[src/rtl/control_unit.sv]
// Hardwired Moore control sequencer: fetch (F0-F3), up to five execute steps (E0-E4),
// HALT. Outputs depend only on the current state, the opcode in IR and one latched branch flag.
module control_unit (
    input  logic        clock,
    input  logic        clear,
    input  logic [31:0] IR,
    input  logic        CON,
    input  logic        mem_ready,
    output logic        PCout,
    output logic        Zhighout,
    output logic        Zlowout,
    output logic        MDRout,
    output logic        HIout,
    output logic        LOout,
    output logic        InPortout,
    output logic        Cout,
    output logic        PCin,
    output logic        IRin,
    output logic        MARin,
    output logic        MDRin,
    output logic        Yin,
    output logic        Zin,
    output logic        HIin,
    output logic        LOin,
    output logic        OutPortin,
    output logic        CONin,
    output logic        IncPC,
    output logic        Gra,
    output logic        Grb,
    output logic        Grc,
    output logic        Rin,
    output logic        Rout,
    output logic        BAout,
    output logic        Read,
    output logic        Write,
    output logic [4:0]  alu_op,
    output logic        Run
);

    localparam logic [3:0] StRst  = 4'd0;
    localparam logic [3:0] StF0   = 4'd1;
    localparam logic [3:0] StF1   = 4'd2;
    localparam logic [3:0] StF2   = 4'd3;
    localparam logic [3:0] StF3   = 4'd4;
    localparam logic [3:0] StE0   = 4'd5;
    localparam logic [3:0] StE1   = 4'd6;
    localparam logic [3:0] StE2   = 4'd7;
    localparam logic [3:0] StE3   = 4'd8;
    localparam logic [3:0] StE4   = 4'd9;
    localparam logic [3:0] StHalt = 4'd10;

    localparam logic [4:0] OpLd   = 5'b00000;
    localparam logic [4:0] OpLdi  = 5'b00001;
    localparam logic [4:0] OpSt   = 5'b00010;
    localparam logic [4:0] OpAddi = 5'b01100;
    localparam logic [4:0] OpAndi = 5'b01101;
    localparam logic [4:0] OpOri  = 5'b01110;
    localparam logic [4:0] OpDiv  = 5'b01111;
    localparam logic [4:0] OpMul  = 5'b10000;
    localparam logic [4:0] OpNeg  = 5'b10001;
    localparam logic [4:0] OpNot  = 5'b10010;
    localparam logic [4:0] OpBr   = 5'b10011;
    localparam logic [4:0] OpJr   = 5'b10100;
    localparam logic [4:0] OpIn   = 5'b10110;
    localparam logic [4:0] OpOut  = 5'b10111;
    localparam logic [4:0] OpMfhi = 5'b11000;
    localparam logic [4:0] OpMflo = 5'b11001;
    localparam logic [4:0] OpHalt = 5'b11011;

    localparam logic [4:0] AluAdd = 5'b00011;
    localparam logic [4:0] AluAnd = 5'b00101;
    localparam logic [4:0] AluOr  = 5'b00110;
    localparam logic [4:0] AluNop = 5'b11010;

    // Instruction classes: opcodes sharing one execute sequence.
    localparam logic [3:0] ClsNop  = 4'd0;
    localparam logic [3:0] ClsLd   = 4'd1;
    localparam logic [3:0] ClsLdi  = 4'd2;
    localparam logic [3:0] ClsSt   = 4'd3;
    localparam logic [3:0] ClsAlu  = 4'd4;
    localparam logic [3:0] ClsImm  = 4'd5;
    localparam logic [3:0] ClsMd   = 4'd6;
    localparam logic [3:0] ClsUn   = 4'd7;
    localparam logic [3:0] ClsBr   = 4'd8;
    localparam logic [3:0] ClsJr   = 4'd9;
    localparam logic [3:0] ClsIn   = 4'd10;
    localparam logic [3:0] ClsOut  = 4'd11;
    localparam logic [3:0] ClsMfhi = 4'd12;
    localparam logic [3:0] ClsMflo = 4'd13;
    localparam logic [3:0] ClsHalt = 4'd14;

    logic [3:0] state_q, state_d;
    logic       con_q, con_d;
    logic [4:0] opcode;
    logic [3:0] cls;
    logic [4:0] imm_alu;
    logic       unused_ir;

    assign opcode    = IR[31:27];
    assign unused_ir = ^IR[26:0];

    always_comb begin
        cls = ClsNop;
        case (opcode) inside
            OpLd:                  cls = ClsLd;
            OpLdi:                 cls = ClsLdi;
            OpSt:                  cls = ClsSt;
            [5'b00011:5'b01011]:   cls = ClsAlu;
            OpAddi, OpAndi, OpOri: cls = ClsImm;
            OpDiv, OpMul:          cls = ClsMd;
            OpNeg, OpNot:          cls = ClsUn;
            OpBr:                  cls = ClsBr;
            OpJr:                  cls = ClsJr;
            OpIn:                  cls = ClsIn;
            OpOut:                 cls = ClsOut;
            OpMfhi:                cls = ClsMfhi;
            OpMflo:                cls = ClsMflo;
            OpHalt:                cls = ClsHalt;
            default:               cls = ClsNop;
        endcase
    end

    always_comb begin
        imm_alu = AluOr;
        if (opcode == OpAddi) begin
            imm_alu = AluAdd;
        end else if (opcode == OpAndi) begin
            imm_alu = AluAnd;
        end
    end

    always_ff @(posedge clock or posedge clear) begin
        if (clear) begin
            state_q <= StRst;
            con_q   <= 1'b0;
        end else begin
            state_q <= state_d;
            con_q   <= con_d;
        end
    end

    // CON_FF was loaded in E0, so it is stable by the E2->E3 edge; latching it there
    // keeps the E3 strobes a pure function of state.
    always_comb begin
        con_d = con_q;
        if (state_q == StE2 && cls == ClsBr) begin
            con_d = CON;
        end
    end

    always_comb begin
        state_d = state_q;
        case (state_q)
            StRst: state_d = StF0;
            StF0:  state_d = StF1;
            StF1:  state_d = StF2;
            StF2: begin
                if (mem_ready) begin
                    state_d = StF3;
                end
            end
            StF3:  state_d = StE0;
            StE0: begin
                case (cls)
                    ClsHalt:                                      state_d = StHalt;
                    ClsJr, ClsIn, ClsOut, ClsMfhi, ClsMflo, ClsNop: state_d = StF0;
                    default:                                      state_d = StE1;
                endcase
            end
            StE1: begin
                state_d = (cls == ClsUn) ? StF0 : StE2;
            end
            StE2: begin
                case (cls)
                    ClsLd, ClsSt, ClsMd, ClsBr: state_d = StE3;
                    default:                    state_d = StF0;
                endcase
            end
            StE3: begin
                case (cls)
                    ClsLd: begin
                        if (mem_ready) begin
                            state_d = StE4;
                        end
                    end
                    ClsSt:   state_d = StE4;
                    default: state_d = StF0;
                endcase
            end
            StE4: begin
                if (cls != ClsSt || mem_ready) begin
                    state_d = StF0;
                end
            end
            StHalt: state_d = StHalt;
            default: state_d = StRst;
        endcase
    end

    always_comb begin
        PCout     = 1'b0;
        Zhighout  = 1'b0;
        Zlowout   = 1'b0;
        MDRout    = 1'b0;
        HIout     = 1'b0;
        LOout     = 1'b0;
        InPortout = 1'b0;
        Cout      = 1'b0;
        PCin      = 1'b0;
        IRin      = 1'b0;
        MARin     = 1'b0;
        MDRin     = 1'b0;
        Yin       = 1'b0;
        Zin       = 1'b0;
        HIin      = 1'b0;
        LOin      = 1'b0;
        OutPortin = 1'b0;
        CONin     = 1'b0;
        IncPC     = 1'b0;
        Gra       = 1'b0;
        Grb       = 1'b0;
        Grc       = 1'b0;
        Rin       = 1'b0;
        Rout      = 1'b0;
        BAout     = 1'b0;
        Read      = 1'b0;
        Write     = 1'b0;
        alu_op    = AluNop;
        Run       = 1'b1;
        case (state_q)
            StF0: begin
                PCout = 1'b1;
                MARin = 1'b1;
                IncPC = 1'b1;
                Zin   = 1'b1;
            end
            StF1: begin
                Zlowout = 1'b1;
                PCin    = 1'b1;
            end
            StF2: begin
                Read  = 1'b1;
                MDRin = 1'b1;
            end
            StF3: begin
                MDRout = 1'b1;
                IRin   = 1'b1;
            end
            StE0: begin
                case (cls)
                    ClsLd, ClsLdi, ClsSt: begin
                        Grb = 1'b1; BAout = 1'b1; Yin = 1'b1;
                    end
                    ClsAlu, ClsImm: begin
                        Grb = 1'b1; Rout = 1'b1; Yin = 1'b1;
                    end
                    ClsMd: begin
                        Gra = 1'b1; Rout = 1'b1; Yin = 1'b1;
                    end
                    ClsUn: begin
                        Grb = 1'b1; Rout = 1'b1; Zin = 1'b1; alu_op = opcode;
                    end
                    ClsBr: begin
                        Gra = 1'b1; Rout = 1'b1; CONin = 1'b1;
                    end
                    ClsJr: begin
                        Gra = 1'b1; Rout = 1'b1; PCin = 1'b1;
                    end
                    ClsIn: begin
                        InPortout = 1'b1; Gra = 1'b1; Rin = 1'b1;
                    end
                    ClsOut: begin
                        Gra = 1'b1; Rout = 1'b1; OutPortin = 1'b1;
                    end
                    ClsMfhi: begin
                        HIout = 1'b1; Gra = 1'b1; Rin = 1'b1;
                    end
                    ClsMflo: begin
                        LOout = 1'b1; Gra = 1'b1; Rin = 1'b1;
                    end
                    default: ;
                endcase
            end
            StE1: begin
                case (cls)
                    ClsLd, ClsLdi, ClsSt: begin
                        Cout = 1'b1; Zin = 1'b1; alu_op = AluAdd;
                    end
                    ClsAlu: begin
                        Grc = 1'b1; Rout = 1'b1; Zin = 1'b1; alu_op = opcode;
                    end
                    ClsImm: begin
                        Cout = 1'b1; Zin = 1'b1; alu_op = imm_alu;
                    end
                    ClsMd: begin
                        Grb = 1'b1; Rout = 1'b1; Zin = 1'b1; alu_op = opcode;
                    end
                    ClsUn: begin
                        Zlowout = 1'b1; Gra = 1'b1; Rin = 1'b1;
                    end
                    ClsBr: begin
                        PCout = 1'b1; Yin = 1'b1;
                    end
                    default: ;
                endcase
            end
            StE2: begin
                case (cls)
                    ClsLd, ClsSt: begin
                        Zlowout = 1'b1; MARin = 1'b1;
                    end
                    ClsLdi, ClsAlu, ClsImm: begin
                        Zlowout = 1'b1; Gra = 1'b1; Rin = 1'b1;
                    end
                    ClsMd: begin
                        Zlowout = 1'b1; LOin = 1'b1;
                    end
                    ClsBr: begin
                        Cout = 1'b1; Zin = 1'b1; alu_op = AluAdd;
                    end
                    default: ;
                endcase
            end
            StE3: begin
                case (cls)
                    ClsLd: begin
                        Read = 1'b1; MDRin = 1'b1;
                    end
                    ClsSt: begin
                        Gra = 1'b1; Rout = 1'b1; MDRin = 1'b1;
                    end
                    ClsMd: begin
                        Zhighout = 1'b1; HIin = 1'b1;
                    end
                    ClsBr: begin
                        Zlowout = con_q;
                        PCin    = con_q;
                    end
                    default: ;
                endcase
            end
            StE4: begin
                case (cls)
                    ClsLd: begin
                        MDRout = 1'b1; Gra = 1'b1; Rin = 1'b1;
                    end
                    ClsSt:   Write = 1'b1;
                    default: ;
                endcase
            end
            StHalt: Run = 1'b0;
            default: ;
        endcase
    end

endmodule
[config.mk]
export PLATFORM = asap7
export DESIGN_NAME = control_unit
export DESIGN_NICKNAME = d
export VERILOG_FILES = /design/src/rtl/control_unit.sv
export SDC_FILE = /design/constraint.sdc
export NUM_CORES = 1
export LEC_CHECK = 0
export BUFFER_PORTS_ARGS = -buffer_cell BUFx4_ASAP7_75t_R
export CELL_PAD_IN_SITES_DETAIL_PLACEMENT = 0
export CELL_PAD_IN_SITES_GLOBAL_PLACEMENT = 1
export CORE_MARGIN = 2
export CORE_UTILIZATION = 36
export CORNER = WC
export CTS_BUF_LIST = BUFx4_ASAP7_75t_R BUFx8_ASAP7_75t_R
export CTS_CLUSTER_DIAMETER = 30
export DETAILED_ROUTE_END_ITERATION = 6
export GPL_ROUTABILITY_DRIVEN = 1
export GPL_TIMING_DRIVEN = 0
export PLACE_DENSITY = 0.95
export SLEW_MARGIN = 20
export SYNTH_ARGS = -nofsm -noshare
export SYNTH_HDL_FRONTEND = slang
export SYNTH_SLANG_ARGS = --single-unit
[constraint.sdc]
# times in ps, capacitances in fF
create_clock -name clock -period 1060 [get_ports clock]
set_input_delay 318 -clock clock [delete_from_list [all_inputs] [get_ports clock]]
set_output_delay 318 -clock clock [all_outputs]
set_load 1 [all_outputs]
[asap7_excerpts/config.mk]
# Some lines of asap7/config.mk
# A value set with ?= is a default, which the design's own settings replace.
export DONT_USE_CELLS          = *x1p*_ASAP7* *xp*_ASAP7*
export DONT_USE_CELLS          += SDF* ICG*
export IO_PLACER_H             ?= M4
export IO_PLACER_V             ?= M5
export MIN_ROUTING_LAYER       ?= M2
export MIN_CLK_ROUTING_LAYER   ?= M4
export MAX_ROUTING_LAYER       ?= M7
[asap7_excerpts/tech.lef]
# Some lines of asap7/lef/asap7_tech_1x_201209.lef
LAYER M1
  TYPE ROUTING ;
  DIRECTION VERTICAL ;
  PITCH 0.036 ;
  WIDTH 0.018 ;
END M1
LAYER M2
  TYPE ROUTING ;
  DIRECTION HORIZONTAL ;
  WIDTH 0.018 ;
  PITCH 0.045 0.036 ;
END M2
LAYER M3
  TYPE ROUTING ;
  DIRECTION VERTICAL ;
  PITCH 0.036 ;
  WIDTH 0.018 ;
END M3
LAYER M4
  TYPE ROUTING ;
  DIRECTION HORIZONTAL ;
  PITCH 0.048 ;
  WIDTH 0.024 ;
END M4
LAYER M5
  TYPE ROUTING ;
  DIRECTION VERTICAL ;
  PITCH 0.048 ;
  WIDTH 0.024 ;
END M5
LAYER M6
  TYPE ROUTING ;
  DIRECTION HORIZONTAL ;
  PITCH 0.064 ;
  WIDTH 0.032 ;
END M6
LAYER M7
  TYPE ROUTING ;
  DIRECTION VERTICAL ;
  PITCH 0.064 ;
  WIDTH 0.032 ;
  TYPE ROUTING ;
  DIRECTION VERTICAL ;
END M7
# Some lines of asap7/lef/asap7sc7p5t_28_R_1x_220121a.lef
SITE asap7sc7p5t
  CLASS CORE ;
  SIZE 0.054 BY 0.270 ;
END asap7sc7p5t
[asap7_excerpts/setRC.tcl]
# Some lines of asap7/setRC.tcl
# kohm/um and fF/um, for estimates until the routed wires are extracted.
set_layer_rc -layer M2 -resistance 4.62311E-02 -capacitance 1.84542E-01
set_layer_rc -layer M3 -resistance 3.63251E-02 -capacitance 1.53955E-01
set_layer_rc -layer M4 -resistance 2.03083E-02 -capacitance 1.89434E-01
set_layer_rc -layer M5 -resistance 1.93005E-02 -capacitance 1.71593E-01
set_layer_rc -layer M6 -resistance 1.18619E-02 -capacitance 1.76146E-01
set_layer_rc -layer M7 -resistance 1.25311E-02 -capacitance 1.47030E-01
set_wire_rc -signal -resistance 3.23151E-02 -capacitance 1.73323E-01
set_wire_rc -clock -resistance 5.13971E-02 -capacitance 1.44549E-01
[asap7_excerpts/cells.lib]
/* An excerpt, not the whole library; the values are those that the flow read. Cells: for some kinds
   of gate, the type with the most total area after synthesis of the first run. Some cells of the
   worst setup path after layout of the first run are included. Delay tables are given for some arcs
   of that path, cut to the rows and columns near its slews and loads. Where several tables fit an
   arc's edges, the slowest sets its delay; tables that set no delay on this path are left out.
   Further tables are examples, with their first few index points only. Units and nominal
   conditions, the same in each file, are given once. Everything else is left out. */
/* asap7/lib/NLDM/asap7sc7p5t_AO_RVT_SS_nldm_211120.lib.gz */
library (asap7sc7p5t_AO_RVT_SS_nldm_211120) {
  delay_model : table_lookup;
  capacitive_load_unit (1,ff);
  leakage_power_unit : "1pW";
  time_unit : "1ps";
  voltage_unit : "1V";
  input_threshold_pct_fall : 50;
  input_threshold_pct_rise : 50;
  nom_temperature : 100;
  nom_voltage : 0.63;
  output_threshold_pct_fall : 50;
  output_threshold_pct_rise : 50;
  slew_lower_threshold_pct_fall : 10;
  slew_lower_threshold_pct_rise : 10;
  slew_upper_threshold_pct_fall : 90;
  slew_upper_threshold_pct_rise : 90;
  operating_conditions (PVT_0P63V_100C) {
    process : 1;
    temperature : 100;
    voltage : 0.63;
  }
  lu_table_template (delay_template_7x7_x1) {
    variable_1 : input_net_transition;
    variable_2 : total_output_net_capacitance;
  }
  power_lut_template (power_template_7x7_x1) {
    variable_1 : input_transition_time;
    variable_2 : total_output_net_capacitance;
  }
  cell (AO21x1_ASAP7_75t_R) {
    area : 0.08748;
    leakage_power () {
      value : 1595.57;
    }
    pin (Y) {
      direction : output;
      function : "(A1 * A2) + (B)";
      max_capacitance : 46.08;
      timing () {
        related_pin : "B";
        timing_sense : positive_unate;
        timing_type : combinational;
        when : "(!A1 * A2)";
        cell_fall (delay_template_7x7_x1) {
          index_1 ("10, 20, 40, 80");
          index_2 ("0.72, 1.44, 2.88, 5.76");
          values ( \
            "32.5565, 37.1781, 45.1118, 59.6041", \
            "34.9007, 39.5338, 47.4676, 61.9615", \
            "39.6074, 44.2429, 52.202, 66.7101", \
            "46.4002, 51.3717, 59.6695, 74.382" \
          );
        }
      }
      internal_power () {
        related_pin : "B";
        when : "(!A1 * !A2)";
        rise_power (power_template_7x7_x1) {
          index_1 ("5, 10, 20");
          index_2 ("0.72, 1.44, 2.88");
          values ( \
            "0.0825674, 0.085276, 0.087346", \
            "0.0801757, 0.0829891, 0.0852547", \
            "0.0757783, 0.0782676, 0.0810863" \
          );
        }
      }
    }
    pin (A1) {
      direction : input;
      capacitance : 0.514506;
      rise_capacitance : 0.514506;
      fall_capacitance : 0.50706;
    }
    pin (A2) {
      direction : input;
      capacitance : 0.528252;
      rise_capacitance : 0.528014;
      fall_capacitance : 0.528252;
    }
    pin (B) {
      direction : input;
      capacitance : 0.529141;
      rise_capacitance : 0.525341;
      fall_capacitance : 0.529141;
    }
  }
}
/* asap7/lib/NLDM/asap7sc7p5t_INVBUF_RVT_SS_nldm_220122.lib.gz */
library (asap7sc7p5t_INVBUF_RVT_SS_nldm_211120) {
  lu_table_template (delay_template_7x7_x1) {
    variable_1 : input_net_transition;
    variable_2 : total_output_net_capacitance;
  }
  cell (BUFx2_ASAP7_75t_R) {
    area : 0.0729;
    leakage_power () {
      value : 1885.9;
    }
    pin (Y) {
      direction : output;
      function : "A";
      max_capacitance : 92.16;
      timing () {
        related_pin : "A";
        timing_sense : positive_unate;
        timing_type : combinational;
        cell_fall (delay_template_7x7_x1) {
          index_1 ("10, 20");
          index_2 ("1.44, 2.88, 5.76, 11.52, 23.04");
          values ( \
            "29.3422, 33.9744, 41.8852, 56.3616, 84.4575", \
            "32.9584, 37.607, 45.5072, 60.0092, 88.1342" \
          );
        }
      }
    }
    pin (A) {
      direction : input;
      capacitance : 0.5065;
      rise_capacitance : 0.5065;
      fall_capacitance : 0.506375;
    }
  }
}
/* asap7/lib/NLDM/asap7sc7p5t_SEQ_RVT_SS_nldm_220123.lib */
library (asap7sc7p5t_SEQ_RVT_SS_nldm_220123) {
  power_lut_template (passive_power_template_7x1) {
    variable_1 : input_transition_time;
  }
  cell (DFFASRHQNx1_ASAP7_75t_R) {
    area : 0.37908;
    leakage_power () {
      value : 4004.39;
    }
    pin (QN) {
      direction : output;
      function : "IQN";
      max_capacitance : 46.08;
    }
    pin (CLK) {
      direction : input;
      capacitance : 0.433982;
      rise_capacitance : 0.433982;
      fall_capacitance : 0.433396;
      internal_power () {
        when : "(!D * !RESETN * !SETN * !QN)";
        rise_power (passive_power_template_7x1) {
          index_1 ("5, 10, 20");
          values ( \
            "0.212268, 0.210696, 0.208206" \
          );
        }
      }
    }
    pin (D) {
      direction : input;
      capacitance : 0.527811;
      rise_capacitance : 0.527811;
      fall_capacitance : 0.521693;
    }
    pin (RESETN) {
      direction : input;
      capacitance : 0.704025;
      rise_capacitance : 0.704025;
      fall_capacitance : 0.701066;
    }
    pin (SETN) {
      direction : input;
      capacitance : 1.02641;
      rise_capacitance : 1.02641;
      fall_capacitance : 1.0259;
    }
    ff (IQN,IQNN) {
      clear : "!SETN";
      clocked_on : "CLK";
      next_state : "!D";
      preset : "!RESETN";
    }
  }
}
/* asap7/lib/NLDM/asap7sc7p5t_SIMPLE_RVT_SS_nldm_211120.lib.gz */
library (asap7sc7p5t_SIMPLE_RVT_SS_nldm_211120) {
  lu_table_template (delay_template_7x7_x1) {
    variable_1 : input_net_transition;
    variable_2 : total_output_net_capacitance;
  }
  cell (AND3x1_ASAP7_75t_R) {
    area : 0.08748;
    leakage_power () {
      value : 1507.8;
    }
    pin (Y) {
      direction : output;
      function : "(A * B * C)";
      max_capacitance : 46.08;
    }
    pin (A) {
      direction : input;
      capacitance : 0.548668;
      rise_capacitance : 0.547046;
      fall_capacitance : 0.548668;
    }
    pin (B) {
      direction : input;
      capacitance : 0.511133;
      rise_capacitance : 0.511133;
      fall_capacitance : 0.501984;
    }
    pin (C) {
      direction : input;
      capacitance : 0.510343;
      rise_capacitance : 0.510343;
      fall_capacitance : 0.499426;
    }
  }
  cell (AND5x1_ASAP7_75t_R) {
    area : 0.11664;
    pin (Y) {
      direction : output;
      function : "(A * B * C * D * E)";
      max_capacitance : 368.64;
      timing () {
        related_pin : "E";
        timing_sense : positive_unate;
        timing_type : combinational;
        cell_fall (delay_template_7x7_x1) {
          index_1 ("10, 20, 40");
          index_2 ("5.76, 11.52");
          values ( \
            "60.9127, 89.2043", \
            "64.2573, 92.5455", \
            "71.6681, 99.9567" \
          );
        }
      }
    }
    pin (A) {
      direction : input;
      capacitance : 0.481024;
      rise_capacitance : 0.479277;
      fall_capacitance : 0.481024;
    }
    pin (B) {
      direction : input;
      capacitance : 0.433086;
      rise_capacitance : 0.433086;
      fall_capacitance : 0.423627;
    }
    pin (C) {
      direction : input;
      capacitance : 0.431762;
      rise_capacitance : 0.431762;
      fall_capacitance : 0.420615;
    }
    pin (D) {
      direction : input;
      capacitance : 0.431474;
      rise_capacitance : 0.431474;
      fall_capacitance : 0.420947;
    }
    pin (E) {
      direction : input;
      capacitance : 0.469494;
      rise_capacitance : 0.469494;
      fall_capacitance : 0.456673;
    }
  }
  cell (OR2x2_ASAP7_75t_R) {
    area : 0.08748;
    pin (Y) {
      direction : output;
      function : "(A) + (B)";
      max_capacitance : 92.16;
      timing () {
        related_pin : "A";
        timing_sense : positive_unate;
        timing_type : combinational;
        cell_rise (delay_template_7x7_x1) {
          index_1 ("20, 40, 80");
          index_2 ("1.44, 2.88");
          values ( \
            "32.0433, 37.4156", \
            "39.2447, 44.5833", \
            "50.5285, 55.9877" \
          );
        }
      }
    }
    pin (A) {
      direction : input;
      capacitance : 0.473034;
      rise_capacitance : 0.464643;
      fall_capacitance : 0.473034;
    }
    pin (B) {
      direction : input;
      capacitance : 0.486821;
      rise_capacitance : 0.486821;
      fall_capacitance : 0.485815;
    }
  }
}
Word-level counts from Yosys, hierarchy flattened
Index checks and enable logic that the tools add are counted.
{"block": "totals", "reg_bits": 5, "input_bits": 36, "out_inout_bits": 33, "elab_cells": 147}
{"block": "classes", "magnitude_cmp": 2, "n_eq_ne": 44, "muxes": 77, "n_reduce_logical": 22}
{"op": "$mux 4", "count": 18}
{"op": "$eq 5x5->1 const B", "count": 10}
{"op": "$pmux 4 s11", "count": 1}
{"op": "$eq 4x4->1 const B", "count": 10}
{"op": "$mux 1", "count": 35}
{"op": "$eq 4x3->1 const B", "count": 8}
{"op": "$pmux 5 s3", "count": 2}
{"op": "$eq 5x4->1 const B", "count": 4}
{"op": "$reduce_or 6->1", "count": 3}
{"op": "$eq 4x2->1 const B", "count": 4}
{"op": "$pmux 1 s2", "count": 8}
{"op": "$pmux 4 s2", "count": 2}
{"op": "$reduce_or 7->1", "count": 2}
{"op": "$pmux 1 s4", "count": 3}
{"op": "$reduce_or 3->1", "count": 4}
{"op": "$mux 5", "count": 2}
{"op": "$eq 4x1->1 const B", "count": 2}
{"op": "$logic_not 4->1", "count": 2}
{"op": "$reduce_or 2->1", "count": 4}
{"op": "$reduce_or 4->1", "count": 2}
{"op": "$mux 3", "count": 2}
{"op": "$pmux 1 s3", "count": 2}
{"op": "$eq 5x1->1 const B", "count": 1}
{"op": "$eq 5x2->1 const B", "count": 1}
{"op": "11 further kinds", "count": 13}

Logic depth before layout (Yosys ltp)
Gate-level depths: netlist of the first run.
{"block": "depth", "ltp_word": 19, "depth_mapped": 7, "ltp_nobuf": 6}

Least setup slack after synthesis of the first run
No wires, ideal clock.
{"block": "synth_timing", "kind": "input-to-output", "from": "input IR[28]", "to": "output Zlowout", "arrival_time_ps": 616.7, "t_required_ps": 742.0, "path_slack_ps": 125.3, "cell_stages": 7, "n_path_buf": 1, "cell_sequence": "BUFx2 -> AND2x2 -> AND3x1 -> AND4x1 -> AO21x1 -> AND3x1 -> AO221x1"}
{"block": "synth_via", "elab_chain_cells": 19, "elab_cells_between_ends": 50, "cone_classes": "order compare (2); eq/ne (24); mux (18); reduce/logical (6)"}
{"item": "start: declaration", "line_no": "6", "rtl": "input logic [31:0] IR,"}
{"item": "$eq 5x5->1 (no source line)"}
{"item": "$mux 4 (13 in a row)", "line_no": "104", "rtl": "case (opcode) inside"}
{"item": "$mux 4 (*)", "line_no": "104"}
{"item": "$eq 4x2->1 (tied with other cells)", "line_no": "308", "rtl": "case (cls)"}
{"item": "$reduce_or 6->1 (no source line)"}
{"item": "$mux 1", "line_no": "308"}
{"item": "$pmux 1 s4 (*)", "line_no": "230", "rtl": "case (state_q)"}
{"item": "end: declaration", "line_no": "11", "rtl": "output logic Zlowout,"}
Every way passes the cells marked *; elsewhere a longest branch is shown, timed or not.

Worst setup path in the final report of the first run
{"block": "layout_timing", "from": "input IR[27]", "to": "output Zhighout"}
{"block": "layout_via", "elab_chain_cells": 18, "elab_cells_between_ends": 40, "cone_classes": "order compare (2); eq/ne (17); mux (16); reduce/logical (5)"}
{"item": "$eq 5x5->1 (no source line)"}
{"item": "$mux 4 (13 in a row)", "line_no": "104"}
{"item": "$mux 4 (*)", "line_no": "104"}
{"item": "$eq 4x3->1 (*)", "line_no": "325", "rtl": "case (cls)"}
{"item": "$mux 1 (*)", "line_no": "325"}
{"item": "$mux 1 (*)", "line_no": "230"}
{"item": "end: declaration", "line_no": "10", "rtl": "output logic Zhighout,"}
Marks and branches as above.

Cells and area after synthesis of the first run, for the excerpt's cell types
{"cell": "AO21x1", "count": 22, "area_um2": 1.925}
{"cell": "DFFASRHQNx1", "count": 5, "area_um2": 1.895}
{"cell": "AND3x1", "count": 15, "area_um2": 1.312}
{"cell": "BUFx2", "count": 18, "area_um2": 1.312}
{"cell": "OR2x2", "count": 7, "area_um2": 0.612}
{"cell": "AND5x1", "count": 1, "area_um2": 0.117}
{"cell": "other types (20)", "count": 105, "area_um2": 9.754}
{"cell": "total", "count": 173, "area_um2": 16.927}

Worst setup path after layout of the first run, arc by arc
Loads are pin plus wire capacitance. Wire resistance can move a delay away from a plain table lookup.
{"block": "layout_launch", "kind": "input-to-output", "input_arrival_ps": 318.0}
{"cell": "BUFx4", "pins": "A -> Y", "edge_in_out": "fall -> fall", "input_wire_delay_ps": 0.1, "input_slew_ps": 0.2, "load_fF": 1.71, "arc_delay_ps": 35.9, "out_arrival_ps": 354.0}
{"cell": "BUFx2", "pins": "A -> Y", "edge_in_out": "fall -> fall", "input_wire_delay_ps": 0.1, "input_slew_ps": 17.4, "load_fF": 8.05, "arc_delay_ps": 49.9, "out_arrival_ps": 404.0}
{"cell": "NAND2x1", "pins": "B -> Y", "edge_in_out": "fall -> rise", "input_wire_delay_ps": 0.8, "input_slew_ps": 49.3, "load_fF": 4.51, "arc_delay_ps": 52.9, "out_arrival_ps": 457.7}
{"cell": "OR2x2", "pins": "A -> Y", "edge_in_out": "rise -> rise", "input_wire_delay_ps": 0.3, "input_slew_ps": 79.1, "load_fF": 2.20, "arc_delay_ps": 53.1, "out_arrival_ps": 511.2}
{"cell": "NOR2x1", "pins": "B -> Y", "edge_in_out": "rise -> fall", "input_wire_delay_ps": 0.1, "input_slew_ps": 24.5, "load_fF": 1.13, "arc_delay_ps": 18.9, "out_arrival_ps": 530.2}
{"cell": "AO21x1", "pins": "B -> Y", "edge_in_out": "fall -> fall", "input_wire_delay_ps": 0.1, "input_slew_ps": 31.2, "load_fF": 2.07, "arc_delay_ps": 45.6, "out_arrival_ps": 575.8}
{"cell": "AND5x1", "pins": "E -> Y", "edge_in_out": "fall -> fall", "input_wire_delay_ps": 0.2, "input_slew_ps": 29.4, "load_fF": 1.18, "arc_delay_ps": 45.2, "out_arrival_ps": 621.2}
{"cell": "BUFx2", "pins": "A -> Y", "edge_in_out": "fall -> fall", "input_wire_delay_ps": 0.1, "input_slew_ps": 18.6, "load_fF": 0.54, "arc_delay_ps": 29.5, "out_arrival_ps": 650.8}
{"cell": "BUFx4", "pins": "A -> Y", "edge_in_out": "fall -> fall", "input_wire_delay_ps": 0.0, "input_slew_ps": 10.5, "load_fF": 1.19, "arc_delay_ps": 38.3, "out_arrival_ps": 689.1}
{"block": "layout_path_end", "arrival_time_ps": 689.3, "t_required_ps": 742.0, "path_slack_ps": 52.7}

==> summary.md, run 1 <==
The area share of the largest cell type after synthesis was 0.114; the reg-to-reg setup timing slack was 592 ps. No sink is reached through more buffers than the 2 on the longest clock path. Once the clock tree was built, the resizer swapped 0 gates to a different size.

The logs give 0 ps for the setup total negative slack and 257 for the number of nets in the layout. The layout overhead on the synthesized area is 35.2%. The tools report the capture point of the critical path as Zhighout. For the combinational group share of total power, the log shows 0.773. Number of buffer and inverter stages on the critical path: 4. The worst clock skew is 1.43 ps. Wire length per cell after detailed routing: 1.86 um. The tools report the reg-to-reg critical path startpoint as state_q[1].

The number of port buffers came out at 39. The mapped netlist covers 16.9 um^2. The die is 10.9 um wide. The number of cells on the worst reg-to-reg path is 7.

The tools report the HPWL after detailed placement as 411 um. The min-delay analysis places its worst path in the category reg -> reg. The tools report the number of nets with antenna violations after detailed routing as 0. TritonCTS created 3 clock buffers.

The run finished with clean final reports. The part of the cycle the worst path needs was 0.950. Setup violations remaining at the end of the flow were counted as 0. The starting utilization of the core area is 0.384, and the number of antenna repair diodes is 0. The routed via count was 1787. The worst setup path is captured at an output pin. The logs give 52 for the count of routing violations after the opening detailed-route iteration and 0 for the cts-stage hold buffer count. In this run the core area contains 24 standard-cell rows. For the number of post-CTS setup repair buffers, the log shows 0. The first global-routing pass estimated 779 um of wire. The total area inside the core boundary comes to 44.1 um^2.

Derived from the worst setup path, the maximum achievable clock frequency is 993 MHz. Total track usage: 0.0490. Summed over all instances, the cell type with the most area after synthesis is AO21x1. Across the run, the number of max-cap violations was 0. The power share of the sequential group came out at 0.122. For the number of I/O pins, the log shows 69. The die covers 118 um^2.

The via count of the first global-routing pass came out at 1596. Fraction of final layout cells with drive strength greater than 1: 0.450. The final hold violation count was 0; the number of inserted filler cells in the final layout was 275. The tools report the number of instances in the synthesized netlist as 173. The most used flip-flop cell after synthesis is DFFASRHQNx1.

Total number of clock tree sinks: 5. The total power density per cell area was 2920 nW/um^2; the highest fanout seen on the critical path was 10. The tree is rooted in a BUFx4. Tracing the worst setup path back leads to its startpoint at IR[27]. For this design the static power due to leakage is 354 nW. For this design, the slowest cell found on the critical path is OR2x2. The run gives 11 as the pin count of the biggest net entering global routing. After layout, the minimum clock period comes to 1007 ps.

Wires add up to 498 um. The die is 10.9 um tall. The share of total power consumed by net switching came out at 0.398. At the pin with the least slew margin, the transition time is 92.5 ps.

The clock slew at the register clock pins of the worst setup and hold paths was 17 ps; the switching component of the power was 0.0267 mW. The vias per cell came out at 6.67. Walking the worst path, the cells encountered are BUFx4 -> BUFx2 -> NAND2x1 -> OR2x2 -> NOR2x1 -> AO21x1 -> AND5x1 -> BUFx2 -> BUFx4.

Internal power comes to 0.0399 mW. Setup repair after global routing left no endpoint under its margin. The overall power of the completed layout came out at 0.0669 mW. The synthesized design contains 5 register bits. For the tightest slew margin relative to the limit, the log shows 0.711. In the detailed route, the total length drawn on M4 is 66 um. Number of iterations in the first detailed-routing pass: 3. The total number of yosys warnings came out at 1. STA puts the critical path data arrival time at 689 ps. The cell depth of the worst setup path works out to 9. For the worst setup path, the data required time is 742 ps.

Across the VDD grid, the largest voltage drop is 0.000790 V. The run gives 0 as the global-route congestion overflow total. The congestion estimate from routability-driven global placement came to 0.506. For the proportion of power drawn by the clock network, the log shows 0.105.

The reg-to-reg endpoint is state_q[3]. The share of synthesized area occupied by flip-flops and latches is 0.112. The number of design rule violations left after detail routing was 0.

The detailed router put a total of 175 um of wire on M2. The run gives 234 um as the total M3 wirelength after detailed routing. The critical setup path kind was in -> out.

The count of pins over their slew limit was 0; the mean instance size in the synthesized netlist was 0.0978 um^2. The worst stage delay on the critical path works out to 53 ps. The logs give 64 ps for the clock latency of the later-clocked register in the worst-skew pair and 26 for the count of different cell masters after synthesis. Share of flip-flops with an asynchronous set or reset after synthesis: 1.00. The number of H-tree branching levels is 1.

On the critical path the largest part of the delay comes from simple AND/OR/NAND/NOR gates. TritonCTS built the clock tree. The worst setup path is launched from a primary input.

By area the synthesized netlist is led by AO21x1 11%, DFFASRHQNx1 11%, AND3x1 7.8%.
worst min-delay path: cells and delay by family, from the launching register on:
kind | cells | cell delay [ps]
flip-flops | 1 | 76
buffers and inverters | 1 | 16
AO/OA/AOI/OAI | 2 | 52
worst min-delay path by stage:
stage	cells after the start	slack [ps]	startpoint	endpoint
global route	3	127	con_q	con_q
floorplan	3	118	con_q	con_q
global placement	3	121	con_q	con_q
detailed placement	3	123	con_q	con_q
CTS	3	123	con_q	con_q
finish	3	122	con_q	con_q
cell type report:
class                   count  area [um^2]  area share
well taps                  48         1.40      0.0611
multi-input cells         131         12.8       0.559
plain buffers              19         1.46      0.0637
flip-flops and latches      5         1.90      0.0828
inverters                  17        0.744      0.0325
repair buffers             39         3.98       0.174
tie cells                   5        0.219     0.00955
clock buffers               4        0.408      0.0178
placed cells by master (no fill, tap or decap), types with 3 or more instances in the layout:
cell type    synthesis  layout
AND2x2              11      11
AND3x1              15      15
AND4x1               5       5
AO21x1              22      22
AO221x1              3       3
AO32x1               3       3
AOI21x1              4       4
BUFx2               18      18
BUFx4                0      43
DFFASRHQNx1          5       5
INVx1               17      17
NAND2x1             11      11
NOR2x1               8       8
OA211x2              5       5
OA21x2              11      11
OR2x2                7       7
OR3x1               12      12
OR4x1                6       6
TIEHIx1              1       5
synth_stat cells, types with 3 or more instances:
library cell and count:
AND2x2 11, AND3x1 15, AND4x1 5, AO21x1 22
AO221x1 3, AO32x1 3, AOI21x1 4, BUFx2 18
DFFASRHQNx1 5, INVx1 17, NAND2x1 11, NOR2x1 8
OA211x2 5, OA21x2 11, OR2x2 7, OR3x1 12
OR4x1 6
kinds of logic (layout without fill, tap and decap cells):
kind of cell / after synthesis / count (layout) / synth area share
compound gates: 53 / 53 / 0.332
xor+xnor: 2 / 2 / 0.0189
buf+inv: 36 / 79 / 0.130
flops: 5 / 5 / 0.112
other cells: 1 / 5 / 0.00258
simple gates: 76 / 76 / 0.404
flip-flops by register name, indices dropped and copies added (netlist names):
| name | cells |
|---|---|
| state_q | 4 |
| con_q | 1 |
power groups by stage:
stage                     clock network (mW)  registers, mW  logic [mW]
after detailed placement                   0        0.00822      0.0519
after CTS                            0.00702        0.00814      0.0520
after floorplan                            0        0.00805      0.0364
after global placement                     0        0.00822      0.0518
after global routing                 0.00723        0.00827      0.0544
final                                0.00703        0.00814      0.0518
routing by layer:
metal | track usage | part of all wire | up-vias
M5 | 0.0160 | 0.044 | 0
M4 | 0.0189 | 0.13 | 26
M2 | 0.109 | 0.35 | 918
M6 | 0 | 0 | 0
M7 | 0 | 0 | -
M3 | 0.0936 | 0.47 | 145
M1 | - | - | 698
stage by stage:
stage / util / setup WS, ps / instance area (um^2) / instances / hold WS (ps)
after CTS: 0.519 / 51.4 / 22.9 / 268 / 123
after detailed placement: 0.510 / 51.5 / 22.5 / 264 / 123
final: 0.519 / 52.7 / 22.9 / 268 / 122
after global placement: 0.510 / 53.9 / 22.5 / 264 / 121
after floorplan: - / 125 / 17.1 / 177 / 118
after global routing: 0.519 / 40.3 / 22.9 / 268 / 127
Note: power is estimated with default switching activity, not from simulation.
==> run 2, diff against run 1 <==
--- a/config.mk
+++ b/config.mk
@@ -8,7 +8,6 @@
 export BUFFER_PORTS_ARGS = -buffer_cell BUFx4_ASAP7_75t_R
 export CELL_PAD_IN_SITES_DETAIL_PLACEMENT = 0
 export CELL_PAD_IN_SITES_GLOBAL_PLACEMENT = 1
-export CORE_MARGIN = 2
 export CORE_UTILIZATION = 36
 export CORNER = WC
 export CTS_BUF_LIST = BUFx4_ASAP7_75t_R BUFx8_ASAP7_75t_R
==> run 2 against run 1 <==
  * Register-to-register slack improved by 6 ps
  * Setup slack got worse by 3.2 ps
  * Count of clock-buffer cells in the layout did not move
  * Critical path depth did not move
  * Clock skew rose by 0.26 ps
  * Sequential power barely moved
  * Combinational power barely moved
  * Hold slack improved by 0.27 ps
  * Fmax fell by 0.32%
  * First-iteration DRC count rose by 9.6%
==> summary.md, run 2 (synthesis gave the netlist of run 1 again) <==
The flow ran to the end, and the final reports show no timing, DRC or antenna violations. The run gives 69 (unchanged) as the number of I/O pins. The leading cell type in the layout, fill and taps excluded is BUFx4 (unchanged).

The register with the most flip-flops is state_q (unchanged). The count of standard-cell rows is 25 (was 24), and the total power density per cell area is 2910 nW/um^2 (was 2920 nW/um^2). For the endpoint arrival time on the critical path, the log shows 692 ps (was 689 ps).

The final hold violation count is 0 (unchanged), and the die height is 8.86 um (was 10.9 um). Routed via count: 1785 (was 1787). TritonCTS built the clock tree. The least setup slack across all paths after layout came out at 49.5 ps (was 52.7 ps). The tools report the maximum buffer depth of the clock tree as 2 (unchanged). The proportion of power drawn by the clock network was 0.105 (about the same). The critical setup path kind is in -> out (unchanged). Number of H-tree branching levels: 1 (unchanged). The M4 layer usage reported by global route came out at 0.0185 (was 0.0189). The number of port buffers was 39 (unchanged).

The required time of the worst setup path is 742 ps (about the same), and the wire length per cell after detailed routing is 1.69 um (was 1.86 um). The depth of the most critical reg-to-reg path works out to 7 (unchanged). The classification of the worst-slack hold path is reg -> reg (unchanged). The logs give 990 MHz (was 993 MHz) for the fmax and 122 ps (about the same) for the worst hold slack after final layout.

The logs give 0 (unchanged) for the number of violations of the max-capacitance limit and 0.501 (was 0.506) for the final weighted congestion in routability-driven placement. Power share of the sequential group: 0.122 (about the same). For the number of nets in the layout, the log shows 257 (unchanged). The post-detailed-routing wire length was 455 um (was 498 um); the number of nets with antenna violations after detailed routing was 0 (unchanged).

The post-route core utilization was 0.500 (was 0.519). The routed length on M2 is 164 um (was 175 um). The tools report the hold path endpoint as con_q (unchanged).

The area enclosed by the die boundary came out at 78.4 um^2 (was 118 um^2). The maximum resistive drop on vdd was 0.000887 V (was 0.000790 V); the highest fanout seen on the critical path was 10 (unchanged). The x dimension of the die is 8.86 um (was 10.9 um). The part of the cycle the worst path needs came out at 0.953 (was 0.950). The run gives 5 (unchanged) as the total number of clock tree sinks. The time the final worst path needs with I/O delays and setup came out at 1010 ps (was 1007 ps). The global-route congestion overflow total is 0 (unchanged), and the total M3 wirelength after detailed routing is 209 um (was 234 um). The reg-to-reg endpoint was state_q[3] (unchanged). The starting utilization of the core area was 0.369 (was 0.384); the vias per cell was 6.61 (was 6.67). The clock slew at the register clock pins of the worst setup and hold paths is 16 ps (was 17 ps).

Sort of element at the start of the critical path: a primary input (unchanged). The final number of setup-violating endpoints was 0 (unchanged). The layout overhead on the synthesized area works out to 35.6% (was 35.2%).

The tools report the startpoint of the worst hold path as con_q (unchanged). The run gives 64 ps (about the same) as the clock latency of the later-clocked register in the worst-skew pair. Setup repair after global routing left no endpoint under its margin. The setup total negative slack is 0 ps (unchanged). For the number of iterations in the first detailed-routing pass, the log shows 2 (was 3).

Number of antenna repair diodes: 0 (unchanged). Count of routing violations after the opening detailed-route iteration: 57 (was 52). The number of post-CTS setup repair buffers was 0 (unchanged); the total track usage was 0.0708 (was 0.0490). Tightest slew margin relative to the limit: 0.711 (about the same).

For the cts-stage hold buffer count, the log shows 0 (unchanged). The logs give 0.171 (was 0.109) for the M2 usage in global routing and 0 (unchanged) for the number of design rule violations left after detail routing. The instance count along the most critical hold path is 3 (unchanged), and the worst setup timing slack at the placement stage is 53.5 ps (was 51.5 ps). The most used routing layer in global routing was M2 (unchanged). Reg-to-reg critical path startpoint: state_q[1] (unchanged). For the fraction of M3 tracks used by global routing, the log shows 0.131 (was 0.0936). The first-pass GRT wire length was 709 um (was 779 um). Instance count after placement with tap cells included: 266 (was 264). The fraction of final layout cells with drive strength greater than 1 is 0.450 (unchanged), and the transition at the pin with the smallest max-transition slack is 92.6 ps (was 92.5 ps). Commonest cells after routing, fill and taps aside: 43 x BUFx4, 22 x AO21x1, 18 x BUFx2 (unchanged). The run gives 3 (unchanged) as the number of buffers created by CTS. Share of total power consumed by net switching: 0.397 (was 0.398).

Category of the worst setup path capture point: an output pin (unchanged). The logs give 598 ps (was 592 ps) for the reg-to-reg setup timing slack and 64 um (was 66 um) for the M4 wire length. The number of standard cells in the final layout excluding fillers was 270 (was 268). The tools report the pin count of the biggest net entering global routing as 11 (unchanged). The tools report the count of pins over their slew limit as 0 (unchanged).

HPWL after detailed placement: 366 um (was 411 um). Largest registers in the final layout: state_q x4, con_q x1 (unchanged). The run gives 0.773 (about the same) as the combinational group share of total power.

The leakage power is 354 nW (unchanged). For the worst clock skew, the log shows 1.70 ps (was 1.43 ps). The design internal power is 0.0399 mW (about the same), and the area of the core is 45.9 um^2 (was 44.1 um^2). Clock root buffer: BUFx4 (unchanged). The run gives 0 (unchanged) as the number of gates resized after cts.

The number of flip-flops under the largest register name is 4 (unchanged), and the switching component of the power is 0.0265 mW (was 0.0267 mW). The via count of the first global-routing pass is 1578 (was 1596).
==> run 2: cell counts in the layout (fill, tap and decap cells not counted) <==
No cell type changed its count.
==> run 2: worst max path at each step <==
stage,from,end,slack (ps),cells past startpoint
after floorplan,IR[28],Zlowout,125,7
after global placement,IR[27],Zhighout,55,9
after detailed placement,IR[27],Zhighout,53,9
after CTS,IR[27],Zhighout,53,9
after global routing,IR[27],Zhighout,40,9
final,IR[27],Zhighout,50,9
==> run 2: cell type report <==
cell class / count / area (um^2)
Buffer: 19 / 1.46
Clock buffer: 4 / 0.408
Fill cell: 288 / 23.0
Inverter: 17 / 0.744
Multi-Input combinational cell: 131 / 12.8
Sequential cell: 5 / 1.90
Tap cell: 50 / 1.46
Tie cell: 5 / 0.219
Timing Repair Buffer: 39 / 3.98
==> run 2: metrics by stage <==
step	power (mW)	area (um^2)
finish	0.0667	22.9
global route	0.0695	22.9
CTS	0.0668	22.9
detailed placement	0.0597	22.5
global placement	0.0596	22.5
floorplan	0.0445	17.1
==> run 2: metal layers <==
metal,vias to the layer above,part of all wire
M7,-,0
M6,0,0
M5,0,0.035
M4,26,0.14
M3,160,0.46
M2,901,0.36
M1,698,-
==> run 2: power groups by stage <==
stage | clock network, mW | registers [mW] | logic, mW
2_1_floorplan | 0 | 0.00805 | 0.0364
3_3_place_gp | 0 | 0.00822 | 0.0514
3_5_place_dp | 0 | 0.00820 | 0.0515
4_1_cts | 0.00707 | 0.00813 | 0.0516
5_1_grt | 0.00731 | 0.00825 | 0.0540
6_report | 0.00701 | 0.00811 | 0.0516
==> run 2: critical path: stages <==
cell,delay (ps)
BUFx4,36
BUFx2,50
NAND2x1,55
OR2x2,54
NOR2x1,20
AO21x1,45
AND5x1,45
BUFx2,30
BUFx4,38
==> run 3, diff against run 2 <==
--- a/config.mk
+++ b/config.mk
@@ -8,14 +8,15 @@
 export BUFFER_PORTS_ARGS = -buffer_cell BUFx4_ASAP7_75t_R
 export CELL_PAD_IN_SITES_DETAIL_PLACEMENT = 0
 export CELL_PAD_IN_SITES_GLOBAL_PLACEMENT = 1
-export CORE_UTILIZATION = 36
+export CORE_UTILIZATION = 33
 export CORNER = WC
-export CTS_BUF_LIST = BUFx4_ASAP7_75t_R BUFx8_ASAP7_75t_R
+export CTS_BUF_LIST = BUFx16f_ASAP7_75t_R
 export CTS_CLUSTER_DIAMETER = 30
 export DETAILED_ROUTE_END_ITERATION = 6
 export GPL_ROUTABILITY_DRIVEN = 1
 export GPL_TIMING_DRIVEN = 0
-export PLACE_DENSITY = 0.95
+export PLACE_DENSITY = 0.9
+export RECOVER_POWER = 100
 export SLEW_MARGIN = 20
 export SYNTH_ARGS = -nofsm -noshare
 export SYNTH_HDL_FRONTEND = slang
==> constraint.sdc (replaced) <==
# times in ps, capacitances in fF
create_clock -name clock -period 940 [get_ports clock]
set_input_delay 282 -clock clock [delete_from_list [all_inputs] [get_ports clock]]
set_output_delay 282 -clock clock [all_outputs]
set_load 1 [all_outputs]
==> run 3 against run 2 <==
  * Clock power rose to 3.0 times the previous value
  * Largest cell class unchanged
  * Count of clock-buffer cells in the layout down 1
  * Non-clock buffer count unchanged
  * Critical path depth down 1
  * Critical endpoint is now Zlowout
  * Critical path type unchanged
  * Utilization down 2.6 points
==> summary.md, run 3 (synthesis gave the netlist of run 1 again) <==
Largest registers in the final layout: state_q x4, con_q x1 (unchanged). The critical setup path kind is in -> out (unchanged). The number of flip-flops under the largest register name is 4 (unchanged), and the count of pins over their slew limit is 0 (unchanged).

The highest fanout seen on the critical path is 10 (unchanged). The number of port buffers came out at 39 (unchanged). Layout overhead on the synthesized area: 39.9% (was 35.6%).

The count of standard-cell rows is 26 (was 25). The number of nets in the layout is 257 (unchanged), and the worst stage delay on the critical path is 65 ps (was 55 ps). The x dimension of the die was 9.16 um (was 8.86 um); the number of H-tree branching levels was 1 (unchanged). Starting utilization of the core area: 0.338 (was 0.369).

Setup repair after global routing left no endpoint under its margin. TritonCTS built the clock tree. The total number of clock tree sinks was 5 (unchanged).

The classification of the worst-slack hold path was reg -> reg (unchanged). Derived from the worst setup path, the maximum achievable clock frequency is 1090 MHz. The logs give 1598 (was 1578) for the via count of the first global-routing pass and 0 (unchanged) for the number of design rule violations left after detail routing. Setup total negative slack: 0 ps (unchanged). Total power density per cell area: 3720 nW/um^2 (was 2910 nW/um^2).

The run finished with clean final reports. Clock root buffer: BUFx16f (was BUFx4). Slowest stage cell on the critical path: AND3x2 (was NAND2x1). The vias per cell is 6.51 (was 6.61), and the reg-to-reg setup timing slack is 475 ps (was 598 ps). Endpoint arrival time on the critical path: 638 ps (was 692 ps). The category of the worst setup path capture point was an output pin (unchanged). The logs give 0 (unchanged) for the number of post-CTS setup repair buffers and 0 (unchanged) for the number of nets with antenna violations after detailed routing. The tools report the number of violations of the max-capacitance limit as 0 (unchanged).

The time the final worst path needs with I/O delays and setup was 920 ps. The register with the most flip-flops is state_q (unchanged). The number of iterations in the first detailed-routing pass was 4 (was 2).

The run gives 83.9 um^2 (was 78.4 um^2) as the area enclosed by the die boundary. The clock slew at the register clock pins of the worst setup and hold paths was 10 ps (was 16 ps). The count of routing violations after the opening detailed-route iteration is 48 (was 57).

The cts-stage hold buffer count is 0 (unchanged), and the transition at the pin with the smallest max-transition slack is 95.2 ps (was 92.6 ps). The final weighted congestion in routability-driven placement was 0.507 (was 0.501); the HPWL after detailed placement was 371 um (was 366 um). The number of antenna repair diodes is 0 (unchanged). For the final number of setup-violating endpoints, the log shows 0 (unchanged).

Required time of the worst setup path: 658 ps (was 742 ps). The leading cell type in the layout, fill and taps excluded was BUFx4 (unchanged). The fraction of final layout cells with drive strength greater than 1 was 0.455 (was 0.450); the total track usage was 0.0644 (was 0.0708). The run gives 722 um (was 709 um) as the first-pass GRT wire length. Commonest cells after routing, fill and taps aside: 39 x BUFx4, 22 x AO21x1, 18 x INVx1, 18 x BUFx2, 14 x AND3x1 (was 43 x BUFx4, 22 x AO21x1, 18 x BUFx2). The number of standard cells in the final layout excluding fillers was 272 (was 270); the number of inserted filler cells in the final layout was 316 (was 288). The sort of element at the start of the critical path is a primary input (unchanged). The wire length per cell after detailed routing is 1.68 um (was 1.69 um). For the leakage power, the log shows 370 nW (was 354 nW). For the global-route congestion overflow total, the log shows 0 (unchanged).

Final hold violation count: 0 (unchanged). Crit-path cells: BUFx2 -> AND2x2 -> AND3x2 -> AND4x1 -> AO21x1 -> AND3x1 -> AO221x1 -> BUFx4 (was BUFx4 -> BUFx2 -> NAND2x1 -> OR2x2 -> NOR2x1 -> AO21x1 -> AND5x1 -> BUFx2 -> BUFx4). The worst clock skew was 0.970 ps (was 1.70 ps). The die height is 9.16 um (was 8.86 um), and the number of buffers created by CTS is 3 (unchanged).

The maximum resistive drop on vdd was 0.00116 V (was 0.000887 V); the part of the cycle the worst path needs was 0.978. The instance count after placement with tap cells included was 268 (was 266). The post-detailed-routing wire length was 457 um (was 455 um); the clock latency of the later-clocked register in the worst-skew pair was 47 ps (was 64 ps).

The area of the core was 50.0 um^2 (was 45.9 um^2); the maximum buffer depth of the clock tree was 2 (unchanged). The routed via count was 1770 (was 1785); the number of I/O pins was 69 (unchanged). The logs give 11 (unchanged) for the pin count of the biggest net entering global routing and 0.703 (was 0.711) for the tightest slew margin relative to the limit.
==> run 3: cell types whose count changed in the layout (fill, tap and decap cells not counted), sizes merged <==
| cell | change |
|---|---|
| INV | +1 |
| BUF | -1 |
==> run 3: timing repair <==
| action | 4_1_cts | 5_1_grt |
|---|---|---|
| hold endpoints to repair | 0 | 0 |
| endpoints found under the setup margin | 0 | 2 |
| gates resized for setup | 0 | 2 |
==> run 3: cell type report <==
type,count,area [um^2],area share
plain buffers,19,1.46,0.0616
clock buffers,3,0.962,0.0406
clock inverters,1,0.0437,0.00185
inverters,17,0.744,0.0314
multi-input cells,131,12.9,0.543
flip-flops and latches,5,1.90,0.0800
well taps,52,1.52,0.0640
tie cells,5,0.219,0.00924
repair buffers,39,3.98,0.168
==> run 3: metal layers <==
metal	track usage	routed length (um)
M2	0.158	176
M3	0.124	207
M4	0.0163	63
M5	0.0110	9
M6	0	0
M7	0	0
==> run 3: critical path, delay by kind of cell <==
| kind | cells | cell delay, ps |
|---|---|---|
| AO/OA/AOI/OAI | 2 | 59 |
| buffers and inverters | 2 | 82 |
| AND/OR/NAND/NOR | 4 | 212 |
==> run 3: worst paths after layout <==
kind	cells after the start	to	startpoint
max	8	Zlowout	IR[28]
min	3	con_q	con_q
max reg2reg	7	state_q[3]	state_q[1]
min reg2reg	3	con_q	con_q
max in group asynchronous	2	state_q[0]	clear
min in group asynchronous	2	state_q[2]	clear
==> run 3: per-stage QoR <==
| step | util | setup slack [ps] | hold slack [ps] | total power [mW] | area (um^2) |
|---|---|---|---|---|---|
| 3_3_place_gp | 0.452 | 5.84 | 121 | 0.0673 | 22.6 |
| 6_report | 0.473 | 20.4 | 122 | 0.0882 | 23.7 |
| 4_1_cts | 0.472 | 6.83 | 123 | 0.0884 | 23.6 |
| 5_1_grt | 0.473 | 9.74 | 128 | 0.0914 | 23.7 |
| 2_1_floorplan | - | 77.3 | 118 | 0.0501 | 17.1 |
| 3_5_place_dp | 0.452 | 7.00 | 122 | 0.0675 | 22.6 |
==> run 3: power by group <==
group | switching (mW) | internal [mW] | total (mW)
clock network | 0.00342 | 0.0173 | 0.0207
registers | 0.00144 | 0.00777 | 0.00922
logic | 0.0265 | 0.0314 | 0.0582
